### config.mk
export PLATFORM = ihp-sg13g2
export DESIGN_NAME = decode_exec_pipe_stage_flat
export DESIGN_NICKNAME = d
export VERILOG_FILES = /design/src/rtl/decode_exec_pipe_stage_pkg.sv /design/src/rtl/decode_exec_pipe_stage_if.sv /design/src/rtl/decode_exec_pipe_stage_skid.sv /design/src/rtl/decode_exec_pipe_stage.sv /design/src/flat_wrapper.sv
export SDC_FILE = /design/constraint.sdc
export NUM_CORES = 1
export LEC_CHECK = 0
export ABC_AREA = 0
export BUFFER_PORTS_ARGS = -buffer_cell sg13g2_buf_2
export CAP_MARGIN = 20
export CORE_AREA = 18 18 196 199
export DETAILED_ROUTE_END_ITERATION = 10
export DIE_AREA = 0 0 214 217
export SLEW_MARGIN = 40
export SYNTH_ARGS = -nofsm -noshare
export SYNTH_HDL_FRONTEND = slang
export SYNTH_SLANG_ARGS = --single-unit
export TNS_END_PERCENT = 30
### constraint.sdc
create_clock -name clk -period 1.8 [get_ports clk]
set_clock_uncertainty 0.05 [all_clocks]
set_input_delay 0.27 -clock clk [delete_from_list [all_inputs] [get_ports clk]]
set_output_delay 0.27 -clock clk [all_outputs]
set_load 0.03 [all_outputs]
### src/rtl/decode_exec_pipe_stage_pkg.sv
// Shared definitions for the ID->EX pipe stage: packed control layout and default widths.
// The control layout is used to pack ctrl in decode and to unpack it in execute.
package decode_exec_pipe_stage_pkg;

  // Field order is MSB first; ctrl width is derived from this layout.
  typedef struct packed {
    logic [5:0] opcode;
    logic [5:0] funct;
    logic [4:0] rd_addr1;
    logic [4:0] rd_addr2;
    logic [4:0] wr_addr;
    logic       reg_wr_en;
    logic       mem_rd_en;
    logic       mem_wr_en;
    logic [1:0] wb_sel;
    logic       branch;
    logic       jump;
    logic       jump_use_r;
    logic [4:0] offset;
  } ctrl_t;

  localparam int CTRL_W          = $bits(ctrl_t);
  localparam int CTRL_OFFSET     = 0;
  localparam int CTRL_JUMP_USE_R = 5;
  localparam int CTRL_JUMP       = 6;
  localparam int CTRL_BRANCH     = 7;
  localparam int CTRL_WB_SEL     = 8;
  localparam int CTRL_MEM_WR_EN  = 10;
  localparam int CTRL_MEM_RD_EN  = 11;
  localparam int CTRL_REG_WR_EN  = 12;
  localparam int CTRL_WR_ADDR    = 13;
  localparam int CTRL_RD_ADDR2   = 18;
  localparam int CTRL_RD_ADDR1   = 23;
  localparam int CTRL_FUNCTION   = 28;
  localparam int CTRL_OPCODE     = 34;

  localparam int DEF_DATA_WIDTH = 32;
  localparam int DEF_PC_WIDTH   = 20;

endpackage

### src/rtl/decode_exec_pipe_stage_if.sv
// Valid/ready instruction bus between pipeline stages: operands, next PC and control.
// master drives valid and payload, slave drives ready.
interface decode_exec_pipe_stage_if #(
  parameter int DATA_WIDTH = 32,
  parameter int PC_WIDTH   = 20,
  parameter int CTRL_WIDTH = 40
);
  logic                  valid;
  logic                  ready;
  logic [DATA_WIDTH-1:0] alu_a;
  logic [DATA_WIDTH-1:0] alu_b;
  logic [PC_WIDTH-1:0]   pc;
  logic [CTRL_WIDTH-1:0] ctrl;

  modport master (output valid, alu_a, alu_b, pc, ctrl, input ready);
  modport slave  (input valid, alu_a, alu_b, pc, ctrl, output ready);
endinterface

### src/rtl/decode_exec_pipe_stage_skid.sv
// decode_pipe_skid: one payload register plus valid bit, used as the skid entry
// when DECODE_PIPE_SKID_EN is defined.
module decode_pipe_skid #(
  parameter int WIDTH = 8
) (
  input  logic             clk,
  input  logic             rst,
  input  logic             flush,
  input  logic             load,
  input  logic             unload,
  input  logic [WIDTH-1:0] d,
  output logic [WIDTH-1:0] q,
  output logic             valid
);

  // Flush only kills the valid bit; stale payload is harmless.
  always_ff @(posedge clk) begin
    if (rst) begin
      valid <= 1'b0;
      q     <= '0;
    end else begin
      if (flush)       valid <= 1'b0;
      else if (load)   valid <= 1'b1;
      else if (unload) valid <= 1'b0;
      if (load) q <= d;
    end
  end

endmodule

### src/rtl/decode_exec_pipe_stage.sv
// ID->EX pipeline register with valid/ready handshake, flush and bubble (NOP) insertion.
// Define DECODE_PIPE_SKID_EN for a registered in_ready and a second (skid) entry.
module decode_exec_pipe_stage
  import decode_exec_pipe_stage_pkg::*;
#(
  parameter int DATA_WIDTH = DEF_DATA_WIDTH,
  parameter int PC_WIDTH   = DEF_PC_WIDTH,
  parameter int CTRL_WIDTH = CTRL_W
) (
  input logic                      clk,
  input logic                      rst,
  input logic                      flush,
  decode_exec_pipe_stage_if.slave  in_if,
  decode_exec_pipe_stage_if.master out_if
);

  localparam int PW = CTRL_WIDTH + PC_WIDTH + 2 * DATA_WIDTH;

  logic [PW-1:0] in_payload;
  logic [PW-1:0] main_payload;
  logic [PW-1:0] main_d;
  logic          main_valid;
  logic          main_load;
  logic          main_clear;
  logic          push;
  logic          pop;

  assign in_payload = {in_if.ctrl, in_if.pc, in_if.alu_b, in_if.alu_a};
  assign push       = in_if.valid & in_if.ready;
  assign pop        = main_valid & out_if.ready;

`ifdef DECODE_PIPE_SKID_EN
  logic          skid_valid;
  logic          skid_load;
  logic          skid_unload;
  logic [PW-1:0] skid_payload;

  // in_ready depends only on state, so no combinational path from out_ready.
  assign in_if.ready = ~skid_valid;
  assign skid_load   = push & main_valid & ~pop;
  assign skid_unload = pop & skid_valid;

  decode_pipe_skid #(.WIDTH(PW)) u_skid (
    .clk    (clk),
    .rst    (rst),
    .flush  (flush),
    .load   (skid_load),
    .unload (skid_unload),
    .d      (in_payload),
    .q      (skid_payload),
    .valid  (skid_valid)
  );

  // Skid holds the older instruction, so it refills main ahead of new input.
  always_comb begin
    main_load  = 1'b0;
    main_clear = 1'b0;
    main_d     = in_payload;
    if (skid_unload) begin
      main_load = 1'b1;
      main_d    = skid_payload;
    end else if (push && (!main_valid || pop)) begin
      main_load = 1'b1;
    end else if (pop) begin
      main_clear = 1'b1;
    end
  end
`else
  assign in_if.ready = ~main_valid | out_if.ready;

  always_comb begin
    main_load  = push;
    main_clear = pop & ~push;
    main_d     = in_payload;
  end
`endif

  always_ff @(posedge clk) begin
    if (rst) begin
      main_valid   <= 1'b0;
      main_payload <= '0;
    end else if (flush) begin
      main_valid <= 1'b0;
    end else if (main_load) begin
      main_valid   <= 1'b1;
      main_payload <= main_d;
    end else if (main_clear) begin
      main_valid <= 1'b0;
    end
  end

  // An empty stage presents ctrl = 0, which execute treats as a NOP.
  assign out_if.valid = main_valid;
  assign out_if.alu_a = main_payload[DATA_WIDTH-1:0];
  assign out_if.alu_b = main_payload[2*DATA_WIDTH-1:DATA_WIDTH];
  assign out_if.pc    = main_payload[2*DATA_WIDTH+PC_WIDTH-1:2*DATA_WIDTH];
  assign out_if.ctrl  = main_valid ? main_payload[PW-1:PW-CTRL_WIDTH] : '0;

endmodule
### src/flat_wrapper.sv
// flat-port wrapper written by rule: the top's interface ports become plain ports
module decode_exec_pipe_stage_flat import decode_exec_pipe_stage_pkg::*;
#(
  parameter int DATA_WIDTH = DEF_DATA_WIDTH,
  parameter int PC_WIDTH   = DEF_PC_WIDTH,
  parameter int CTRL_WIDTH = CTRL_W
)
  (clk, rst, flush, in_if_valid, in_if_alu_a, in_if_alu_b, in_if_pc, in_if_ctrl, in_if_ready, out_if_valid, out_if_alu_a, out_if_alu_b, out_if_pc, out_if_ctrl, out_if_ready);
  decode_exec_pipe_stage_if #(.DATA_WIDTH(DATA_WIDTH), .PC_WIDTH(PC_WIDTH), .CTRL_WIDTH(CTRL_WIDTH)) in_if_i ();
  decode_exec_pipe_stage_if #(.DATA_WIDTH(DATA_WIDTH), .PC_WIDTH(PC_WIDTH), .CTRL_WIDTH(CTRL_WIDTH)) out_if_i ();
  input logic clk;
  input logic rst;
  input logic flush;
  input wire logic [$bits(in_if_i.valid)-1:0] in_if_valid;
  input wire logic [$bits(in_if_i.alu_a)-1:0] in_if_alu_a;
  input wire logic [$bits(in_if_i.alu_b)-1:0] in_if_alu_b;
  input wire logic [$bits(in_if_i.pc)-1:0] in_if_pc;
  input wire logic [$bits(in_if_i.ctrl)-1:0] in_if_ctrl;
  output wire logic [$bits(in_if_i.ready)-1:0] in_if_ready;
  output wire logic [$bits(out_if_i.valid)-1:0] out_if_valid;
  output wire logic [$bits(out_if_i.alu_a)-1:0] out_if_alu_a;
  output wire logic [$bits(out_if_i.alu_b)-1:0] out_if_alu_b;
  output wire logic [$bits(out_if_i.pc)-1:0] out_if_pc;
  output wire logic [$bits(out_if_i.ctrl)-1:0] out_if_ctrl;
  input wire logic [$bits(out_if_i.ready)-1:0] out_if_ready;
  assign in_if_i.valid = in_if_valid;
  assign in_if_i.alu_a = in_if_alu_a;
  assign in_if_i.alu_b = in_if_alu_b;
  assign in_if_i.pc = in_if_pc;
  assign in_if_i.ctrl = in_if_ctrl;
  assign in_if_ready = in_if_i.ready;
  assign out_if_valid = out_if_i.valid;
  assign out_if_alu_a = out_if_i.alu_a;
  assign out_if_alu_b = out_if_i.alu_b;
  assign out_if_pc = out_if_i.pc;
  assign out_if_ctrl = out_if_i.ctrl;
  assign out_if_i.ready = out_if_ready;
  decode_exec_pipe_stage #(.DATA_WIDTH(DATA_WIDTH), .PC_WIDTH(PC_WIDTH), .CTRL_WIDTH(CTRL_WIDTH)) u_core (.clk(clk), .rst(rst), .flush(flush), .in_if(in_if_i), .out_if(out_if_i));
endmodule
### Yosys cells after proc, flatten, opt, wreduce, memory -nomap -nowiden

Cells that the tools add are included.

| storage, ports and cells | value |
|---|---|
| flip-flop bits (word level) | 125 |
| latch bits | 0 |
| memory bits (writable) | 0 |
| bits in read-only memories | 0 |
| input bits | 129 |
| output and inout bits | 126 |
| logic and storage cells | 15 |
| memories | 0 |

| cells by class | value |
|---|---|
| add/sub/neg operators | 0 |
| $mul | 0 |
| divide/modulo/power cells | 0 |
| order comparisons | 0 |
| equality and inequality tests | 0 |
| shift operators | 0 |
| multiplexer cells | 3 |
| bitwise operators | 7 |
| reductions and logical operators | 3 |

Operator list:

| cell | number |
|---|---|
| 40-bit two-way mux | 1 |
| 1-bit bitwise AND | 3 |
| 1-bit inverter | 3 |
| 1-bit two-way mux | 2 |
| 2-bit AND reduction | 1 |
| 2-bit nonzero test | 1 |
| 2-bit OR reduction | 1 |
| 1-bit bitwise OR | 1 |

### Depth between registers and ports, before layout

Gate-level depths: netlist of the first run.

| logic depth | value |
|---|---|
| depth in word-level cells | 7 |
| mapped depth | 7 |
| depth with buffers taken out | 3 |

### Least setup slack after synthesis of the first run

OpenSTA, ideal clock, no wires.

| timing | value |
|---|---|
| path type | register to register |
| from | reg u_core.main_valid (netlist: u_core.out_if.valid) |
| to | reg u_core.main_payload[100] |
| setup time | 122 ps |
| arrival | 955 ps |
| required time | 1628 ps |
| path slack | 673 ps |
| cell stages (with the launch flop) | 8 |
| buffers on the path | 4 |
| clock period less this slack | 1127 ps |
| cells stage by stage | dfrbpq_1 > buf_8 > nor2b_2 > nor3_2 > buf_8 > buf_16 > buf_16 > mux2_1 |

| between the ends | value |
|---|---|
| word-level cells in the longest chain between the ends | 4 |

Ends and longest elaborated chain:

| item | RTL line | text |
|---|---|---|
| from (decl) | decode_exec_pipe_stage.sv:22 | `logic main_valid;` |
| from (signal assigned) | decode_exec_pipe_stage.sv:80 | `main_valid <= 1'b0;` |
| from (signal assigned) | decode_exec_pipe_stage.sv:83 | `main_valid <= 1'b0;` |
| from (signal assigned) | decode_exec_pipe_stage.sv:85 | `main_valid <= 1'b1;` |
| 1-bit inverter | decode_exec_pipe_stage.sv:69 | `assign in_if.ready = ~main_valid \| out_if.ready;` |
| 1-bit bitwise OR | decode_exec_pipe_stage.sv:69 |  |
| 1-bit bitwise AND | decode_exec_pipe_stage.sv:29 | `assign push = in_if.valid & in_if.ready;` |
| 2-bit AND reduction (no source line) | n/a |  |
| to (signal assigned) | decode_exec_pipe_stage.sv:86 | `main_payload <= main_d;` |
| to (decl) | decode_exec_pipe_stage.sv:20 | `logic [PW-1:0] main_payload;` |

Every way passes these cells.
A chain may end at the register's enable or synchronous reset.

### Worst setup path after layout of the first run

| timing | value |
|---|---|
| from | reg u_core.main_valid (netlist: u_core.out_if.valid) |
| to | out out_if_ctrl[17] |

| between the ends | value |
|---|---|
| word-level cells in the longest chain between the ends | 1 |

Ends and longest elaborated chain:

| item | RTL line | text |
|---|---|---|
| 40-bit two-way mux | decode_exec_pipe_stage.sv:97 | `assign out_if.ctrl = main_valid ? main_payload[PW-1:PW-CTRL_WIDTH] : '0;` |
| to (decl) | flat_wrapper.sv:24 | `output wire logic [$bits(out_if_i.ctrl)-1:0] out_if_ctrl;` |

Every way passes these cells.

==> run_results.csv, run 1 <==
group,metric,value,unit
run_status,status,"complete, but fails checks",
run_status,violations,"fanout limit",
floorplan,floorplan.die_area,46400,sq um
grt,grt_pass1_wl,38.4,mm
sta,period_needed,1.66,ns
cts,numCtsBuffers,49,
drt,vias,4853,
grt,antenna_found_initial,0,
drt,drc_errors,0,
flow_run,cap_viol_max_count,0,
grt,grt_start_max_net_pins,17,
logic_synthesis,ys_warn_count,1,
grt,metal3_usage,0.131,
drt,wl_per_cell,24.4,um
sta,max_freq,602,MHz
sta,maxSlewViolCount,0,
floorplan,die_w,214,um
cts,path_clk_slew,0.02,ns
sta,rsz0062_at_grt,"no",
setup_path,path_class,"reg -> out",
sta,slew_headroom,0.906,
grt,metal2_usage,0.166,
pwr,p_leak,1.05,uW
cts,cts-root-buf,"buf_8",
worst_hold_path,holdPathEnd,"u_core.out_if.valid",
sta,fin_ws,0.139,ns
final_layout,drive_above_1_share,0.300,
drt,dr.first_iter.drc_count,137,
placed_design,io_buffer_count,254,
cts,clock_latency,0.36,ns
setup_path,path_cells,"buf_1 > buf_1 > buf_2 > buf_1 > and2_1 > buf_2",
cts,postCtsSetupBuffers,0,
sta,period_share,0.923,
drt,first_pass_iters,4,
placed_design,dpl_worst_slack,0.323,ns
setup_path,slowest_stage,"dfrbpq_1",
placed_design,numPlacedInstances,1005,
cts,cts.sinks,125,
grt,grt-busiest-layer,"Metal2",
setup_path,rr_startpoint,"u_core.out_if.valid",
floorplan,row_count,47,
grt,grt-ovfl-total,0,
final_layout,nets,1186,
setup_path,startpoint_type,"register",
logic_synthesis,syn-cell-area,12400,sq um
pwr,p_int,6950,uW
final_layout,final_core_util,0.523,
worst_hold_path,min_path_type,"in -> reg",
logic_synthesis,synth_compound_area_frac,0,
drt,finalWirelength,25.8,mm
drt,ant_nets,0,
cts,cts_max_path_buffers,3,
pwr,p_sw,1400,uW
sta,finalSetupViolCount,0,
sta,finalHoldViolCount,0,
pwr,peakVddDrop,7.80,mV
worst_hold_path,min_path_cells,3,
logic_synthesis,muxShareOfSynthArea,0.181,
pwr,power,8360,uW
placed_design,hpwl,20.9,mm
pwr,seq_power_share,0.476,
logic_synthesis,ys_types,14,
grt,metal4_usage,0,
cts,h-tree-depth,5,
sta,worstMarginPinSlew,0.235,ns
setup_path,cp_data_arrival_time,1.34,ns
setup_path,worst-r2r-setup-slack,0.44,ns
logic_synthesis,synth-xor-area-share,0,
setup_path,cp-end-kind,"output port",
setup_path,crit_top_cell,"buf_1",
logic_synthesis,syn_inst,675,
worst_hold_path,hp-start,"in_if_valid",
final_layout,n_antenna_cell,0,
floorplan,die_h,217,um
logic_synthesis,postSynthAreaPerCell,18.4,sq um
grt,grt_use_total,0.0734,
placed_design,place.gp.congestion,0.554,
floorplan,fp.coreArea,31600,sq um
sta,fin_tns_setup,0,ns
drt,avgViaCountPerCell,4.59,
logic_synthesis,synth_seq_area_share,0.494,
setup_path,critPathMaxStageDelay,0.20,ns
grt,grt_pass1_vias,5456,
sta,fanout_violations,1,
pwr,power.density,507,nW/um^2
pwr,power_frac_clock,0.439,
pwr,comb_power_share,0.085,
floorplan,io_pins,255,
setup_path,r2r_cells,5,
cts,cts_tree,"built",
final_layout,areaGrowthSynthToFinish,32.9,%
floorplan,n_tap_cell,0,
setup_path,cp.required,1.48,ns
logic_synthesis,synth-simple-area-share,0.214,
floorplan,initial_core_util,0.393,
logic_synthesis,ys_ff_latch,125,
final_layout,stdcell_count,1058,
setup_path,r2r_end,"u_core.main_payload[73]",
setup_path,cp_max_fo,8,
logic_synthesis,synth_comb_area_leader,"simple AND/OR/NAND/NOR gates",
pwr,swShare,0.168,
[cell usage after synthesis]
master	n	share of area
and2_1	40	0.029
buf_1	112	0.066
buf_16	7	0.026
buf_2	4	0.0029
buf_8	8	0.015
dfrbpq_1	125	0.49
inv_1	2	0.00088
mux2_1	124	0.18
nor2_1	1	0.00059
nor2b_1	248	0.18
nor2b_2	1	0.0010
nor3_1	1	0.00073
nor3_2	1	0.0013
tiehi	1	0.00059
[what timing repair did]
item | CTS | global route
hold endpoints to repair | 1 | 0
setup endpoints to repair | 0 | 8
hold buffers | 1 | 0
gates resized for setup | 0 | 1
[final cells by class]
type,instances,area [sq um]
fillers,1816,15100
inverters,2,10.9
multi-input cells,416,4910
flip-flops and latches,125,6120
clock inverters,3,16.3
clock buffers,49,1500
repair buffers,338,3020
tie cells,125,907
[sequential cells by signal (all words and copies together) (netlist names)]
| signal | count |
|---|---|
| u_core.out_if.valid | 1 |
| u_core.main_payload | 124 |
[cells by family (layout without fill, tap and decap cells)]
| logic type | after synthesis | in the layout |
|---|---|---|
| buf+inv | 133 | 392 |
| mux | 124 | 124 |
| simple gates | 292 | 292 |
| other cells | 1 | 125 |
| flops | 125 | 125 |
[per-stage QoR]
step / hold WS, ns / instance area, sq um
floorplan: 0.279 / 13300
global placement: 0.321 / 14900
detailed placement: 0.321 / 14900
CTS: 0.0465 / 16500
global route: 0.0488 / 16500
finish: 0.0637 / 16500
[per-layer routing]
metal,part of all wire,wire [um],up-vias
Metal5,0,0,-
Metal3,0.49,12600,24
Metal1,-,-,2810
Metal4,0.0028,71,0
Metal2,0.51,13100,2019
[cell usage in the layout, fill, tap and decap left out]
cell | Yosys | routed
buf_2 | 4 | 261
nor2b_1 | 248 | 248
dfrbpq_1 | 125 | 125
tiehi | 1 | 125
mux2_1 | 124 | 124
buf_1 | 112 | 71
and2_1 | 40 | 40
buf_8 | 8 | 38
buf_16 | 7 | 16
inv_1 | 2 | 5
nor2b_2 | 1 | 1
nor3_2 | 1 | 1
nor2_1 | 1 | 1
nor3_1 | 1 | 1
dlygate4sd3_1 | 0 | 1
[critical path: cells and delay by family, from the launching register on]
kind          cells  cell delay, ns
buf+inv           5            0.65
flops             1            0.20
simple gates      1            0.12
[worst max-delay path by stage]
stage | start | endpoint | slack (ns) | cells past startpoint
after detailed placement | in_if_valid | u_core.main_payload[73] | 0.32 | 6
final | u_core.out_if.valid | out_if_ctrl[17] | 0.14 | 6
after CTS | u_core.out_if.valid | out_if_ctrl[14] | 0.05 | 6
after floorplan | u_core.out_if.valid | u_core.main_payload[100] | 0.67 | 7
after global placement | in_if_valid | u_core.main_payload[73] | 0.35 | 6
after global routing | u_core.out_if.valid | out_if_ctrl[14] | 0.02 | 6
[power by group through the flow]
stage	logic [uW]	clock network [uW]	registers, uW
2_1_floorplan	544	0	3990
3_3_place_gp	702	0	4010
3_5_place_dp	706	0	4010
4_1_cts	711	3730	3980
5_1_grt	765	3880	3990
6_report	706	3670	3980
(Power assumes the default switching activity.)
==> run 2, diff against run 1 <==
--- a/config.mk
+++ b/config.mk
@@ -8,9 +8,10 @@
 export ABC_AREA = 0
 export BUFFER_PORTS_ARGS = -buffer_cell sg13g2_buf_2
 export CAP_MARGIN = 20
-export CORE_AREA = 18 18 196 199
+export CORE_AREA = 20 20 198 201
 export DETAILED_ROUTE_END_ITERATION = 10
-export DIE_AREA = 0 0 214 217
+export DIE_AREA = 0 0 218 221
+export PLACE_DENSITY = 0.72
 export SLEW_MARGIN = 40
 export SYNTH_ARGS = -nofsm -noshare
 export SYNTH_HDL_FRONTEND = slang
==> run_results.csv, run 2 (synthesis gave the netlist of run 1 again) <==
group,metric,value,unit
sta,rsz0062_at_grt,"no",
setup_path,cp_num_buf_inv,4,
grt,grt-ovfl-total,0,
setup_path,r2r_end,"u_core.main_payload[64]",
final_layout,final_cell_mix,"buf_2 (260), nor2b_1 (248), dfrbpq_1 (125), tiehi (125), mux2_1 (124)",
drt,wl_per_cell,24.9,um
pwr,p_leak,1.06,uW
setup_path,r2r_cells,6,
setup_path,rr_startpoint,"u_core.out_if.valid",
sta,maxSlewViolCount,0,
drt,vias,4939,
run_status,status,"complete, but fails checks",
final_layout,top_register,"u_core.main_payload",
drt,metal4_length,169,um
sta,period_share,0.913,
setup_path,path_class,"reg -> out",
final_layout,areaGrowthSynthToFinish,32.2,%
setup_path,cp_max_fo,7,
final_layout,multi_input_area,4910,sq um
setup_path,path_cells,"buf_1 > buf_2 > buf_1 > and2_1 > buf_2",
floorplan,die_w,218,um
sta,period_needed,1.64,ns
grt,grt_start_max_net_pins,17,
drt,wl_metal2,13.5,mm
sta,finalHoldViolCount,0,
cts,h-tree-depth,5,
pwr,peakVddDrop,5.14,mV
cts,clock_latency,0.36,ns
setup_path,startpoint_type,"register",
floorplan,io_pins,255,
floorplan,n_tap_cell,0,
cts,cts-root-buf,"buf_8",
sta,max_freq,609,MHz
cts,postCtsSetupBuffers,0,
grt,grt_pass1_vias,5439,
floorplan,fp.coreArea,31600,sq um
grt,grt_pass1_wl,38.7,mm
worst_hold_path,holdPathEnd,"u_core.out_if.valid",
cts,cts_max_path_buffers,3,
setup_path,slowest_stage,"dfrbpq_1",
final_layout,largest_register_ffs,124,
final_layout,n_antenna_cell,0,
drt,drc_errors,0,
floorplan,row_count,47,
drt,finalWirelength,26.0,mm
sta,worstMarginPinSlew,0.240,ns
final_layout,drive_above_1_share,0.302,
setup_path,cp.required,1.48,ns
flow_run,cap_viol_max_count,0,
drt,metal3_length,12.4,mm
run_status,violations,"fanout limit",
final_layout,nets,1176,
setup_path,worst-r2r-setup-slack,0.46,ns
worst_hold_path,min_path_cells,3,
setup_path,crit_start,"u_core.out_if.valid",
grt,grt_use_total,0.0719,
drt,avgViaCountPerCell,4.71,
cts,cts.sinks,125,
cts,cts_tree,"built",
drt,first_pass_iters,4,
floorplan,die_h,221,um
sta,fin_tns_setup,0,ns
placed_design,place.gp.congestion,0.582,
sta,finalSetupViolCount,0,
floorplan,initial_core_util,0.393,
worst_hold_path,min_path_type,"in -> reg",
final_layout,final_core_util,0.520,
drt,ant_nets,0,
cts,path_clk_slew,0.02,ns
drt,dr.first_iter.drc_count,149,
setup_path,path_delay_family,"buffers and inverters",
pwr,power.density,510,nW/um^2
sta,fanout_violations,1,
final_layout,layout_commonest_cell,"buf_2",
final_layout,ff_latch_area,6120,sq um
placed_design,io_buffer_count,254,
setup_path,cp_data_arrival_time,1.32,ns
final_layout,reg.largest.list,"u_core.main_payload: 124 flops, u_core.out_if.valid: 1 flops",
setup_path,cp-end-kind,"output port",
setup_path,critPathMaxStageDelay,0.23,ns
worst_hold_path,hp-start,"in_if_valid",
sta,slew_headroom,0.904,
cts,numCtsBuffers,49,
grt,antenna_found_initial,0,
placed_design,hpwl,21.3,mm
floorplan,floorplan.die_area,48200,sq um
final_layout,n_fill_cell,1797,
-- run 2: changes by cell type in the layout (fill, tap and decap cells not counted) --
cell   delta
buf_2     -1
buf_1     -9
buf_8     -1
buf_4     +1
-- run 2: worst max-delay path by stage --
stage / end / slack (ns) / cells after the start
5_1_grt: out_if_ctrl[22] / 0.02 / 5
3_3_place_gp: u_core.main_payload[66] / 0.40 / 7
4_1_cts: out_if_ctrl[22] / 0.05 / 5
6_report: out_if_ctrl[22] / 0.16 / 5
2_1_floorplan: u_core.main_payload[100] / 0.67 / 7
3_5_place_dp: u_core.main_payload[65] / 0.40 / 7
-- run 2: timing repair --
action / 4_1_cts / 5_1_grt
hold buffers: 1 / 0
endpoints found under the setup margin: 0 / 6
endpoints found under the hold margin: 1 / 0
gates resized for setup: 0 / 1
-- run 2: final cells by class --
class / count / area share
Tie cell: 125 / 0.0553
Inverter: 2 / 0.000664
Multi-Input combinational cell: 416 / 0.299
Clock inverter: 3 / 0.000995
Clock buffer: 49 / 0.0917
Sequential cell: 125 / 0.373
Timing Repair Buffer: 328 / 0.179
-- run 2: worst register-to-register path: cells and delay by family (launching register included) --
family	cells	stage delay, ns
flip-flops	1	0.22
AND/OR/NAND/NOR	2	0.22
buffers and inverters	3	0.55
multiplexers	1	0.18
-- run 2: through the flow --
step / total power, uW / hold WS (ns) / instance area (sq um) / setup WS (ns) / instances
floorplan: 4530 / 0.279 / 13300 / 0.673 / 799
finish: 8370 / 0.0483 / 16400 / 0.157 / 1048
detailed placement: 4710 / 0.324 / 14900 / 0.402 / 995
global placement: 4700 / 0.321 / 14900 / 0.397 / 995
CTS: 8430 / 0.0319 / 16400 / 0.0501 / 1048
global route: 8630 / 0.0420 / 16400 / 0.0210 / 1048
-- run 2: power breakdown --
group          switching, uW  total [uW]  internal, uW
Sequential              42.6        3980          3940
Combinational            323         700           376
Clock                   1060        3690          2630
-- run 2: per-layer routing --
metal | global-route usage | vias to the layer above | share of wire
Metal1 | - | 2778 | -
Metal2 | 0.170 | 2134 | 0.52
Metal3 | 0.122 | 25 | 0.48
Metal4 | 0.000928 | 2 | 0.0065
Metal5 | 0 | - | 0.00019
==> run 3, diff against run 2 <==
==> constraint.sdc (replaced) <==
create_clock -name clk -period 2 [get_ports clk]
set_clock_uncertainty 0.05 [all_clocks]
set_input_delay 0.3 -clock clk [delete_from_list [all_inputs] [get_ports clk]]
set_output_delay 0.3 -clock clk [all_outputs]
set_load 0.03 [all_outputs]
==> run_results.csv, run 3 (synthesis gave the netlist of run 1 again) <==
group,metric,value,unit
floorplan,io_pins,255,
worst_hold_path,holdPathEnd,"u_core.out_if.valid",
final_layout,final_cell_mix,"buf_2 (262), nor2b_1 (248), dfrbpq_1 (125), tiehi (125), mux2_1 (124)",
sta,fin_tns_setup,0,ns
final_layout,stdcell_count,1056,
cts,cts_tree,"built",
cts,cts_max_path_buffers,3,
drt,ant_nets,0,
pwr,peakVddDrop,3.46,mV
pwr,power.density,458,nW/um^2
sta,maxSlewViolCount,0,
setup_path,r2r_end,"u_core.main_payload[122]",
sta,fin_ws,0.323,ns
final_layout,areaGrowthSynthToFinish,32.2,%
setup_path,r2r_cells,6,
sta,fanout_violations,1,
drt,wl_metal2,13.7,mm
final_layout,largest_register_ffs,124,
floorplan,die_h,221,um
floorplan,row_count,47,
cts,cts_resized,0,
placed_design,numPlacedInstances,1004,
worst_hold_path,min_path_type,"in -> reg",
cts,numCtsBuffers,49,
drt,top_layer_used,"Metal4",
drt,dr.first_iter.drc_count,130,
grt,grt-ovfl-total,0,
sta,slew_headroom,0.905,
setup_path,path_class,"reg -> out",
grt,grt_start_max_net_pins,17,
setup_path,critPathMaxStageDelay,0.24,ns
drt,metal4_length,109,um
cts,postCtsSetupBuffers,0,
drt,wl_per_cell,25.1,um
setup_path,cp_data_arrival_time,1.33,ns
pwr,p_leak,1.06,uW
cts,cts.sinks,125,
final_layout,layout_commonest_cell,"buf_2",
drt,first_pass_iters,4,
sta,period_share,0.838,
setup_path,worst-r2r-setup-slack,0.61,ns
final_layout,drive_above_1_share,0.297,
drt,drc_errors,0,
cts,hold_buffers,0,
setup_path,cp_max_fo,8,
sta,finalHoldViolCount,0,
flow_run,cap_viol_max_count,0,
placed_design,dpl_worst_slack,0.515,ns
floorplan,initial_core_util,0.393,
worst_hold_path,min_path_cells,2,
setup_path,cp-end-kind,"output port",
floorplan,fp.coreArea,31600,sq um
sta,worstMarginPinSlew,0.239,ns
grt,antenna_found_initial,0,
grt,grt_pass1_vias,5625,
grt,grt_pass1_wl,39.9,mm
final_layout,nets,1184,
cts,path_clk_slew,0.02,ns
grt,grt_use_total,0.0738,
worst_hold_path,hp-start,"flush",
drt,metal3_length,12.7,mm
placed_design,hpwl,21.7,mm
floorplan,n_tap_cell,0,
setup_path,cp.required,1.65,ns
setup_path,rr_startpoint,"u_core.out_if.valid",
floorplan,floorplan.die_area,48200,sq um
run_status,violations,"fanout limit",
drt,finalWirelength,26.5,mm
run_status,status,"complete, but fails checks",
final_layout,n_antenna_cell,0,
sta,rsz0062_at_grt,"no",
cts,h-tree-depth,5,
sta,period_needed,1.68,ns
cts,clock_latency,0.36,ns
sta,finalSetupViolCount,0,
floorplan,die_w,218,um
placed_design,io_buffer_count,254,
setup_path,slowest_stage,"dfrbpq_1",
drt,avgViaCountPerCell,4.73,
sta,max_freq,596,MHz
drt,vias,5000,
setup_path,startpoint_type,"register",
placed_design,place.gp.congestion,0.587,
setup_path,crit_top_cell,"buf_1",
final_layout,reg.largest.list,"u_core.main_payload: 124 flops, u_core.out_if.valid: 1 flops",
cts,cts-root-buf,"buf_8",
setup_path,path_cells,"buf_1 > buf_1 > buf_1 > and2_1 > buf_2",
final_layout,top_register,"u_core.main_payload",
==> run 3: changes by cell type in the layout (fill, tap and decap cells not counted) <==
cell           before  now
buf_1              62   73
buf_8              37   34
buf_2             260  262
buf_4               1    0
dlygate4sd3_1       1    0
==> run 3: layout make-up <==
| cell class | instances | area, sq um |
|---|---|---|
| flip-flops and latches | 125 | 6120 |
| clock inverters | 3 | 16.3 |
| fillers | 1790 | 15200 |
| repair buffers | 336 | 2930 |
| tie cells | 125 | 907 |
| multi-input cells | 416 | 4910 |
| inverters | 2 | 10.9 |
| clock buffers | 49 | 1500 |
==> run 3: power breakdown <==
part           internal [uW]  total (uW)  switching, uW
Clock                   2370        3300            934
Sequential              3540        3580           38.7
Combinational            335         631            296
==> run 3: worst max path at each step <==
stage               cells past startpoint                  endpoint  slack (ns)                 from
floorplan                               7  u_core.main_payload[100]        0.87  u_core.out_if.valid
global placement                        7   u_core.main_payload[65]        0.56          in_if_valid
detailed placement                      7  u_core.main_payload[122]        0.52          in_if_valid
CTS                                     5            out_if_ctrl[0]        0.27  u_core.out_if.valid
global route                            5            out_if_ctrl[0]        0.15  u_core.out_if.valid
finish                                  5            out_if_ctrl[0]        0.32  u_core.out_if.valid
==> run 3: stage by stage <==
step	utilization	power [uW]	hold slack [ns]	cell area, sq um
floorplan	-	4080	0.309	13300
global placement	0.472	4230	0.322	14900
detailed placement	0.472	4240	0.324	14900
CTS	0.520	7580	0.00587	16400
global route	0.520	7770	0.0000787	16400
finish	0.520	7520	0.0354	16400
==> run 3: critical path, delay by kind of cell (launching register included) <==
| family | cells | cell delay (ns) |
|---|---|---|
| flip-flops | 1 | 0.24 |
| buffers and inverters | 4 | 0.61 |
| AND/OR/NAND/NOR | 1 | 0.12 |
==> run 3: routing by layer <==
metal / up-vias / track usage
Metal2: 2180 / 0.173
Metal1: 2798 / -
Metal4: 0 / 0
Metal3: 22 / 0.127
Metal5: - / 0
